==> config.mk <==
export PLATFORM = ihp-sg13g2
export DESIGN_NAME = serial_sub_ctrl
export DESIGN_NICKNAME = d
export VERILOG_FILES = /design/src/rtl/serial_sub_pkg.sv /design/src/rtl/fs_cell.sv /design/src/rtl/serial_sub_ctrl.sv
export SDC_FILE = /design/constraint.sdc
export NUM_CORES = 1
export LEC_CHECK = 0
export BUFFER_PORTS_ARGS = -buffer_cell sg13g2_buf_2
export CAP_MARGIN = 30
export CORE_AREA = 20 20 107 110
export DETAILED_ROUTE_END_ITERATION = 10
export DIE_AREA = 0 0 127 130
export MAX_ROUTING_LAYER = Metal4
export SLEW_MARGIN = 30
export SYNTH_ARGS = -nofsm -noshare
export SYNTH_HDL_FRONTEND = slang
export SYNTH_SLANG_ARGS = --single-unit
==> constraint.sdc <==
create_clock -name clk -period 0.8 [get_ports clk]
set_input_delay 0.08 -clock clk [delete_from_list [all_inputs] [get_ports clk]]
set_output_delay 0.08 -clock clk [all_outputs]
set_load 0.1 [all_outputs]
==> src/rtl/serial_sub_pkg.sv <==
// Shared definitions for the bit-serial subtractor controller.
package serial_sub_pkg;

    // Controller state encodings (2-bit, legacy-compatible constants)
    localparam logic [1:0] ST_IDLE  = 2'd0;
    localparam logic [1:0] ST_SHIFT = 2'd1;
    localparam logic [1:0] ST_DONE  = 2'd2;

    // True in the states where a start request may be accepted
    function automatic logic can_accept(logic [1:0] st);
        return (st == ST_IDLE) || (st == ST_DONE);
    endfunction

endpackage

==> src/rtl/fs_cell.sv <==
// Combinational one-bit full subtractor: X - Y - Bin -> D, Bout.
module fs_cell (
    input  logic X,
    input  logic Y,
    input  logic Bin,
    output logic D,
    output logic Bout
);

    // Difference bit and borrow-out of a single bit position
    assign D    = X ^ Y ^ Bin;
    assign Bout = (~X & Y) | (~(X ^ Y) & Bin);

endmodule

==> src/rtl/serial_sub_ctrl.sv <==
// Bit-serial subtractor: computes a - b - bin LSB-first through a single
// full-subtractor cell, one bit per clock, with a start/busy/done handshake.
module serial_sub_ctrl
    import serial_sub_pkg::*;
#(
    parameter int WIDTH = 8
) (
    input  logic             clk,
    input  logic             rst,
    input  logic             start,
    input  logic [WIDTH-1:0] a,
    input  logic [WIDTH-1:0] b,
    input  logic             bin,
    output logic             busy,
    output logic             done,
    output logic [WIDTH-1:0] diff,
    output logic             bout
);

    localparam int              CNT_W    = $clog2(WIDTH);
    localparam logic [CNT_W-1:0] CNT_LAST = CNT_W'(WIDTH - 1);

    logic [1:0]       state;
    logic [WIDTH-1:0] sa;
    logic [WIDTH-1:0] sb;
    logic             brw;
    logic [CNT_W-1:0] cnt;
    logic             cell_d;
    logic             cell_bout;
    logic             accept;

    // The single shared cell always looks at the current LSBs and borrow
    fs_cell u_cell (
        .X    (sa[0]),
        .Y    (sb[0]),
        .Bin  (brw),
        .D    (cell_d),
        .Bout (cell_bout)
    );

    assign accept = start && can_accept(state);
    assign busy   = (state == ST_SHIFT);
    assign done   = (state == ST_DONE);

    // FSM, operand shift registers, borrow chain and bit counter
    always_ff @(posedge clk) begin
        if (rst) begin
            state <= ST_IDLE;
            sa    <= '0;
            sb    <= '0;
            brw   <= 1'b0;
            cnt   <= '0;
            diff  <= '0;
            bout  <= 1'b0;
        end else begin
            case (state)
                ST_SHIFT: begin
                    // Result bits enter at the MSB so the LSB lands in bit 0 last
                    diff <= {cell_d, diff[WIDTH-1:1]};
                    brw  <= cell_bout;
                    sa   <= sa >> 1;
                    sb   <= sb >> 1;
                    if (cnt == CNT_LAST) begin
                        bout  <= cell_bout;
                        cnt   <= '0;
                        state <= ST_DONE;
                    end else begin
                        cnt <= cnt + 1'b1;
                    end
                end
                ST_IDLE, ST_DONE: begin
                    // DONE accepts start exactly like IDLE for back-to-back ops
                    if (accept) begin
                        sa    <= a;
                        sb    <= b;
                        brw   <= bin;
                        cnt   <= '0;
                        diff  <= '0;
                        bout  <= 1'b0;
                        state <= ST_SHIFT;
                    end else begin
                        state <= ST_IDLE;
                    end
                end
                default: state <= ST_IDLE;
            endcase
        end
    end

endmodule

==> flow_metrics.py, run 1 <==
metrics = {
    "status": {
        "outcome": "complete, but fails checks",
        "violations": "negative setup slack",
    },
    "final_layout": {
        "final_nets": 277,
        "final_cells": 262,
        "drive_gt1_frac": 0.3779,
        "syn_to_final_growth_pct": 43.65,
        "antenna_cells": 0,
        "n_fill_cell": 416,
    },
    "setup_path": {
        "crit_path_start_kind": "flop",
        "cp.required_ns": 0.91,
        "cp.buffers_inverters": 3,
        "slowest_delay_ns": 0.19,
        "worst-path-max-fanout": 4,
        "worstPathArrival_ns": 1.00,
        "worst_setup_path_end_kind": "flop",
        "cp_slowest_cell": "dfrbpq_2",
        "path_cells": "nand2b_2 > buf_8 > buf_8 > buf_8 > a221oi_1 > nor3_2",
        "path_class": "flop to flop",
        "cp_top_family": "buffers and inverters",
        "cpMostUsedCell": "buf_8",
        "r2r_setup_slack_ns": -0.09,
    },
    "timing": {
        "fin_crit_sh": 1.115,
        "hold_viol": 0,
        "rsz0062_at_grt": "true",
        "fmax_mhz": 1121,
        "worst_slack_ns": -0.09223,
        "period_needed_ns": 0.8922,
        "drv_fanout": 0,
        "final_max_slew_viol_count": 0,
        "timing.slew.headroom": 0.9129,
        "setup_viol": 30,
        "skew_ns": 0.006182,
        "worst_pin_slew_ns": 0.2183,
    },
    "cts": {
        "clock_latency_ns": 0.22,
        "numCtsBuffers": 9,
        "clk_pin_slew_ns": 0.04,
        "htree_levels": 3,
        "cts_sinks": 31,
        "cts_root_buffer": "buf_4",
        "cts_hold_buffers": 0,
        "cts_buffer_depth": 2,
        "cts_tree": "done",
    },
    "yosys": {
        "synth_cell_types": 26,
        "synth_comb_area_leader": "simple AND/OR/NAND/NOR gates",
        "synth_common_cells": "31 x dfrbpq_1, 17 x nor2_1, 16 x nor2b_1",
        "synth_seq_cells": 31,
        "synth_ff_type": "dfrbpq_1",
        "yosys_warnings": 1,
        "synth_top_area_frac": 0.5312,
        "netlist_area_sq_um": 2859,
        "ys_seq_area_frac": 0.5312,
        "yosys.area_share.simple": 0.2557,
        "synth_compound_area_frac": 0.1306,
        "synth_top_cell_by_area": "dfrbpq_1",
        "synthesis.area_per_instance_sq_um": 18.57,
        "synth_xor_area_frac": 0.02031,
        "synth_area_leaders": "dfrbpq_1 53%, a221oi_1 7.1%, nor3_2 5.7%, nor2b_1 5.1%, nor2_1 4.3%",
        "yosys.cell_count.top_type": "dfrbpq_1",
        "syn_inst": 154,
        "synthMuxAreaShare": 0,
    },
    "route": {
        "final_antenna_net_count": 0,
        "viasPerCell": 4.973,
        "drt_iter0_drc": 71,
        "finalWirelength_um": 5720,
        "dr.pass1.iters": 4,
        "vias": 1303,
        "wl_per_cell_um": 21.83,
        "drc": 0,
    },
    "power_and_ir_drop": {
        "total_power_uw": 3766,
        "irDropWorstVdd_uv": 4930,
        "powerDensity_nw_per_um2": 916.7,
        "power_leakage_uw": 0.2410,
    },
    "place": {
        "numPortBuffers": 30,
        "post-place-cells": 234,
        "routabilityCongestion": 0.5950,
        "dpl_worst_slack_ns": -0.1237,
        "dp.final_hpwl_um": 4072,
    },
    "die": {
        "io_pins": 31,
        "rows": 23,
        "core-area_sq_um": 7512,
        "die_y_um": 130,
        "tap_cells": 0,
        "die_x_um": 127,
        "dieArea_sq_um": 16510,
        "start_util": 0.3807,
    },
    "grt": {
        "antenna_found_initial": 0,
        "grt_max_degree": 9,
        "grt_pass1_vias": 1462,
        "groute.usage.overall": 0.07094,
        "grt_overflow_total": 0,
        "grt_pass1_wl_um": 9165,
    },
    "hold_path": {
        "hp-class": "primary input to flop",
    },
    "run": {
        "maxCapViolCount": 0,
    },
}
area by class of cell:
cell class              instances  area [sq um]  share of cell area
inverters                       2         23.59            0.005742
multi-input cells             108          1219              0.2968
clock buffers                  15         174.2             0.04240
flip-flops and latches         31          1520              0.3701
repair buffers                 74         939.9              0.2288
tie cells                      31         225.0             0.05477
clock inverters                 1         5.443            0.001325
report_power, final:
part	switching [uW]	internal (uW)
sequential	44.8	2220
combinational	289	315
clock	403	499
placed cells by master (no fill, tap or decap):
cell type	count
nor2_1	13
buf_16	3
nor2_2	15
dfrbpq_1	30
xnor2_1	2
nand2_1	1
nor2b_2	4
inv_1	2
nand2b_2	2
a22oi_1	9
buf_8	13
nor2b_1	13
inv_8	1
or2_1	2
buf_1	28
a221oi_1	14
nand3_1	4
tiehi	31
buf_4	11
xor2_1	2
buf_2	34
o21ai_1	1
nor3_1	3
a21oi_1	7
nand2_2	2
nor3_2	13
nand2b_1	1
dfrbpq_2	1
cells by family (layout without fill, tap and decap cells):
kind of cell	after synthesis	in the layout
other	1	31
xor gates and xnor gates	4	4
buffers and inverters	14	92
AOI/OAI and AO/OA	31	31
and+or+nand+nor	73	73
DFF	31	31
state kept, by name (all words and copies together) (netlist names):
register  cells
diff          8
sa            8
sb            8
cnt           3
state         2
bout          1
brw           1
metal layers:
metal   vias up  global-route usage  wire, um
Metal1      753                   -         -
Metal2      531              0.1375      3505
Metal3       19             0.07354      2073
Metal4        0            0.001113       141
Metal5        -                   -         0
through the flow:
stage / hold slack, ns / util / setup TNS, ns / instance area [sq um]
after detailed placement: 0.2635 / 0.4761 / -1.857 / 3576
final: 0.03298 / 0.5469 / -1.317 / 4108
after global placement: 0.2609 / 0.4761 / -1.471 / 3576
after global routing: 0.01608 / 0.5469 / -2.898 / 4108
after CTS: 0.02261 / 0.5208 / -1.489 / 3912
after floorplan: 0.1938 / - / -0.003924 / 3103
worst paths after layout:
kind	start	end	depth (start not counted)
min	rst	diff[1]	2
max	state[0]	sb[5]	6
min reg2reg	sb[1]	sb[1]	2
max reg2reg	state[0]	sb[5]	6
what timing repair did:
item | in CTS | in global routing
endpoints found under the hold margin | 0 | 0
pin swaps | 8 | 15
resized for setup | 13 | 26
endpoints found under the setup margin | 29 | 31
setup buffers | 10 | 3
gates cloned | 0 | 0
(Power assumes the default switching activity.)
==> inputs of run 2 (changes only) <==
SKIP_CTS_REPAIR_TIMING = 1   (was not set)
==> flow_metrics.py, run 2 (synthesis results as in run 1) <==
metrics = {
    "status": {
        "outcome": "complete, but fails checks",
        "violations": "negative setup slack",
    },
    "setup_path": {
        "ff2ff_path_depth": 5,
        "rr_startpoint": "state[0]",
        "worstPathArrival_ns": 0.98,
        "worst_setup_path_end_kind": "flop",
        "r2r_end": "sa[5]",
        "worst-path-max-fanout": 8,
        "cp_slowest_cell": "dfrbpq_2",
        "slowest_delay_ns": 0.19,
        "cp.required_ns": 0.89,
        "path_class": "flop to flop",
        "crit_path_start_kind": "flop",
        "path_cells": "buf_1 > buf_2 > nor2b_1 > a221oi_1 > nor3_1",
        "r2r_setup_slack_ns": -0.09,
    },
    "power_and_ir_drop": {
        "powerDensity_nw_per_um2": 943.9,
        "irDropWorstVdd_uv": 4853,
        "total_power_uw": 3692,
        "power_leakage_uw": 0.2464,
    },
    "grt": {
        "antenna_found_initial": 0,
        "groute.usage.overall": 0.06789,
        "grt_pass1_vias": 1407,
        "grt_max_degree": 9,
        "grt_overflow_total": 0,
        "grt_pass1_wl_um": 8791,
    },
    "final_layout": {
        "syn_to_final_growth_pct": 36.80,
        "fin_area_sq_um": 3912,
        "final_nets": 272,
        "layout_common_cells": "32 x buf_1, 32 x buf_2, 31 x tiehi",
        "reg.largest.list": "diff (8), sa (8), sb (8)",
        "antenna_cells": 0,
        "utilization": 0.5208,
        "drive_gt1_frac": 0.3307,
    },
    "place": {
        "placed_area_sq_um": 3576,
        "dpl_worst_slack_ns": -0.1237,
        "routabilityCongestion": 0.5950,
        "dp.final_hpwl_um": 4072,
        "numPortBuffers": 30,
    },
    "route": {
        "finalWirelength_um": 5414,
        "vias": 1282,
        "wl_per_cell_um": 21.07,
        "final_antenna_net_count": 0,
        "drc": 0,
        "dr.pass1.iters": 4,
        "drt_iter0_drc": 70,
        "viasPerCell": 4.988,
    },
    "timing": {
        "hold_viol": 0,
        "final_max_slew_viol_count": 0,
        "timing.slew.headroom": 0.9130,
        "hold-worst-slack_ns": 0.02706,
        "worst_pin_slew_ns": 0.2182,
        "fmax_mhz": 1119,
        "rsz0062_at_grt": "true",
        "worst_slack_ns": -0.09329,
        "period_needed_ns": 0.8933,
        "setup_viol": 28,
        "drv_fanout": 0,
        "skew_ns": 0.006799,
        "fin_crit_sh": 1.117,
    },
    "die": {
        "tap_cells": 0,
        "core-area_sq_um": 7512,
        "io_pins": 31,
        "dieArea_sq_um": 16510,
        "rows": 23,
        "die_x_um": 127,
        "start_util": 0.3807,
        "die_y_um": 130,
    },
    "cts": {
        "numCtsBuffers": 9,
        "clk_pin_slew_ns": 0.04,
        "cts_sinks": 31,
        "cts_tree": "done",
        "cts_buffer_depth": 2,
        "htree_levels": 3,
        "cts_root_buffer": "buf_4",
        "clock_latency_ns": 0.22,
    },
    "hold_path": {
        "holdPathStages": 2,
        "worstHoldStart": "rst",
        "hold_end": "diff[1]",
        "hp-class": "primary input to flop",
    },
    "run": {
        "maxCapViolCount": 0,
    },
}
-- run 2: layer usage --
metal | wire length, um | vias to the layer above | share of wire | global-route usage
Metal1 | - | 738 | - | -
Metal2 | 3340 | 532 | 0.62 | 0.1305
Metal3 | 2002 | 12 | 0.37 | 0.07093
Metal4 | 71 | 0 | 0.013 | 0.001391
Metal5 | 0 | - | 0 | -
-- run 2: final cells by class --
class / count / area, sq um
Tie cell: 31 / 225.0
Sequential cell: 31 / 1520
Inverter: 2 / 23.59
Clock inverter: 1 / 5.443
Clock buffer: 15 / 174.2
Multi-Input combinational cell: 108 / 1199
Timing Repair Buffer: 69 / 763.9
Fill cell: 433 / 3600
-- run 2: worst max-delay path, delay by kind of cell, from the launching register on --
kind,cells,cell delay [ns]
AOI/OAI and AO/OA,1,0.07
buffers and inverters,2,0.28
DFF,1,0.19
and+or+nand+nor,2,0.21
-- run 2: worst max-delay path by stage --
stage | slack (ns) | endpoint | from
after floorplan | -0.004 | done | state[0]
after global placement | -0.09 | sa[3] | state[0]
after detailed placement | -0.12 | sb[2] | state[0]
after CTS | -0.14 | sb[2] | state[0]
after global routing | -0.15 | busy | state[1]
final | -0.09 | sa[5] | state[0]
-- run 2: where the power goes --
group,internal [uW],total (uW),switching [uW]
combinational,256,529,273
sequential,2220,2260,43.3
clock,499,905,406
-- run 2: metrics by stage --
step | cells | setup TNS (ns)
2_1_floorplan | 184 | -0.003924
3_3_place_gp | 234 | -1.471
3_5_place_dp | 234 | -1.857
4_1_cts | 250 | -2.423
5_1_grt | 257 | -2.810
6_report | 257 | -1.126
==> inputs of run 3 (changes only) <==
ABC_AREA = 1   (was not set)
CORE_AREA = 20 20 110 113   (was 20 20 107 110)
DIE_AREA = 0 0 130 133   (was 0 0 127 130)
SLEW_MARGIN = 10   (was 30)
SYNTH_HIERARCHICAL = 1   (was not set)
==> flow_metrics.py, run 3 <==
metrics = {
    "final_layout": {
        "antenna_cells": 0,
        "syn_to_final_growth_pct": 34.39,
        "layout_common_cells": "35 x buf_2, 31 x tiehi, 28 x nand2_1",
        "layout_commonest_cell": "buf_2",
        "drive_gt1_frac": 0.3721,
        "reg.largest.list": "diff (8), sa (8), sb (8)",
        "final_cells": 301,
        "utilization": 0.5306,
        "final_nets": 322,
        "fin_area_sq_um": 4140,
    },
    "yosys": {
        "synth_cell_types": 17,
        "synthesis.area_per_instance_sq_um": 15.03,
        "ys_seq_area_frac": 0.4929,
        "netlist_area_sq_um": 3081,
        "yosys.cell_count.top_type": "nand2_1",
        "synth_area_leaders": "dfrbpq_1 49%, nand2_1 8.0%, nor3_2 7.4%, o21ai_1 7.4%, nor2_2 5.7%",
        "synth_common_cells": "34 x nand2_1, 31 x dfrbpq_1, 25 x inv_1, 25 x o21ai_1, 21 x nor2_1",
        "synth_seq_cells": 31,
        "synth_ff_type": "dfrbpq_1",
        "synth_top_cell_by_area": "dfrbpq_1",
        "synth_top_area_frac": 0.4929,
        "syn_inst": 205,
        "yosys_warnings": 4,
    },
    "status": {
        "outcome": "complete, but fails checks",
        "violations": "negative setup slack",
    },
    "route": {
        "dr_wl_metal4_um": 105,
        "vias": 1436,
        "wl_metal2_um": 3327,
        "dr.pass1.iters": 4,
        "metal3WireLength_um": 2243,
        "final_antenna_net_count": 0,
        "wl_per_cell_um": 18.86,
        "viasPerCell": 4.771,
        "finalWirelength_um": 5676,
        "drt_iter0_drc": 58,
        "drc": 0,
    },
    "grt": {
        "groute.usage.overall": 0.06450,
        "grt_pass1_wl_um": 8611,
        "grt_max_degree": 9,
        "grt_pass1_vias": 1453,
        "grt_overflow_total": 0,
        "antenna_found_initial": 0,
    },
    "timing": {
        "setup_viol": 31,
        "final_max_slew_viol_count": 0,
        "fmax_mhz": 1128,
        "worst_slack_ns": -0.08676,
        "worst_pin_slew_ns": 0.2194,
        "drv_fanout": 0,
        "rsz0062_at_grt": "true",
        "timing.slew.headroom": 0.9125,
        "skew_ns": 0.002511,
        "hold-worst-slack_ns": 0.03484,
        "hold_viol": 0,
        "period_needed_ns": 0.8868,
        "fin_crit_sh": 1.108,
    },
    "die": {
        "tap_cells": 0,
        "die_y_um": 133,
        "core-area_sq_um": 7804,
        "die_x_um": 130,
        "start_util": 0.3948,
        "rows": 23,
        "io_pins": 31,
        "dieArea_sq_um": 17290,
    },
    "cts": {
        "clk_pin_slew_ns": 0.04,
        "htree_levels": 3,
        "numCtsBuffers": 9,
        "cts_tree": "done",
        "cts_buffer_depth": 2,
        "cts_root_buffer": "buf_4",
        "clock_latency_ns": 0.22,
        "cts_sinks": 31,
    },
    "power_and_ir_drop": {
        "irDropWorstVdd_uv": 6977,
        "powerDensity_nw_per_um2": 918.1,
        "power_leakage_uw": 0.2538,
        "total_power_uw": 3801,
    },
    "setup_path": {
        "slowest_delay_ns": 0.23,
        "worst_setup_path_end_kind": "flop",
        "cp.required_ns": 0.90,
        "cp_slowest_cell": "dfrbpq_2",
        "path_class": "flop to flop",
        "path_cells": "buf_1 > nand2_2 > nand2_2 > buf_2 > nor2_1 > nor3_2",
        "cp.buffers_inverters": 2,
        "cp_top_family": "simple AND/OR/NAND/NOR gates",
        "worstPathArrival_ns": 0.98,
        "worst-path-max-fanout": 6,
        "crit_path_start_kind": "flop",
        "cpMostUsedCell": "nand2_2",
        "r2r_setup_slack_ns": -0.09,
    },
    "run": {
        "maxCapViolCount": 0,
    },
    "place": {
        "routabilityCongestion": 0.6060,
        "post-place-cells": 285,
        "numPortBuffers": 30,
        "dp.final_hpwl_um": 4313,
        "placed_area_sq_um": 3798,
    },
    "hold_path": {
        "hp-class": "primary input to flop",
    },
}
[run 3: cell types whose count changed after synthesis, sizes merged, moves of 3 or more]
cell / previous run / this run
nand2b: 3 / 0
a221oi: 14 / 0
o21ai: 1 / 25
a22oi: 9 / 0
nand2: 3 / 38
nand3: 4 / 11
nor2b: 17 / 2
nor2: 28 / 37
inv: 2 / 30
[run 3: power breakdown]
group	internal [uW]	total [uW]	switching (uW)
registers	2250	2300	50.8
logic	341	722	382
clock network	414	777	363
[run 3: tightest hold or removal path: cells and delay by family]
kind                   cells  cell delay, ns
AO/OA/AOI/OAI              1            0.05
buffers and inverters      2            0.09
[run 3: final timing paths]
path                 start  endpoint  depth (start not counted)
hold reg to reg     cnt[2]    cnt[2]                          2
setup reg to reg  state[0]     sb[6]                          6
hold / removal        a[7]     sa[7]                          3
setup / recovery  state[0]     sb[6]                          6
[run 3: kinds of logic (layout without fill, tap and decap cells)]
| kind of cell | count (synthesis) | count (layout) | synth area share |
|---|---|---|---|
| AO/OA/AOI/OAI | 31 | 31 | 0.09128 |
| flip-flops | 31 | 31 | 0.4929 |
| AND/OR/NAND/NOR | 102 | 102 | 0.3127 |
| other | 1 | 31 | 0.002356 |
| buffers and inverters | 40 | 106 | 0.1007 |
[run 3: layout make-up]
| cell class | count | area (sq um) |
|---|---|---|
| multi-input combinational | 133 | 1288 |
| tie | 31 | 225.0 |
| timing repair buffer | 66 | 780.2 |
| clock buffer | 9 | 130.6 |
| inverter | 30 | 185.1 |
| fill | 456 | 3663 |
| sequential | 31 | 1526 |
| clock inverter | 1 | 5.443 |
[run 3: stage by stage]
stage	setup WS, ns	TNS (ns)
5_1_grt	-0.1410	-3.309
4_1_cts	-0.1944	-2.969
3_3_place_gp	-0.1005	-1.859
6_report	-0.08676	-1.712
3_5_place_dp	-0.1425	-2.260
2_1_floorplan	-0.4140	-11.19
[run 3: layer usage]
metal | track usage | vias to the layer above | part of all wire
Metal1 | - | 828 | -
Metal5 | - | - | 0
Metal3 | 0.07093 | 21 | 0.40
Metal2 | 0.1202 | 587 | 0.59
Metal4 | 0 | 0 | 0.018
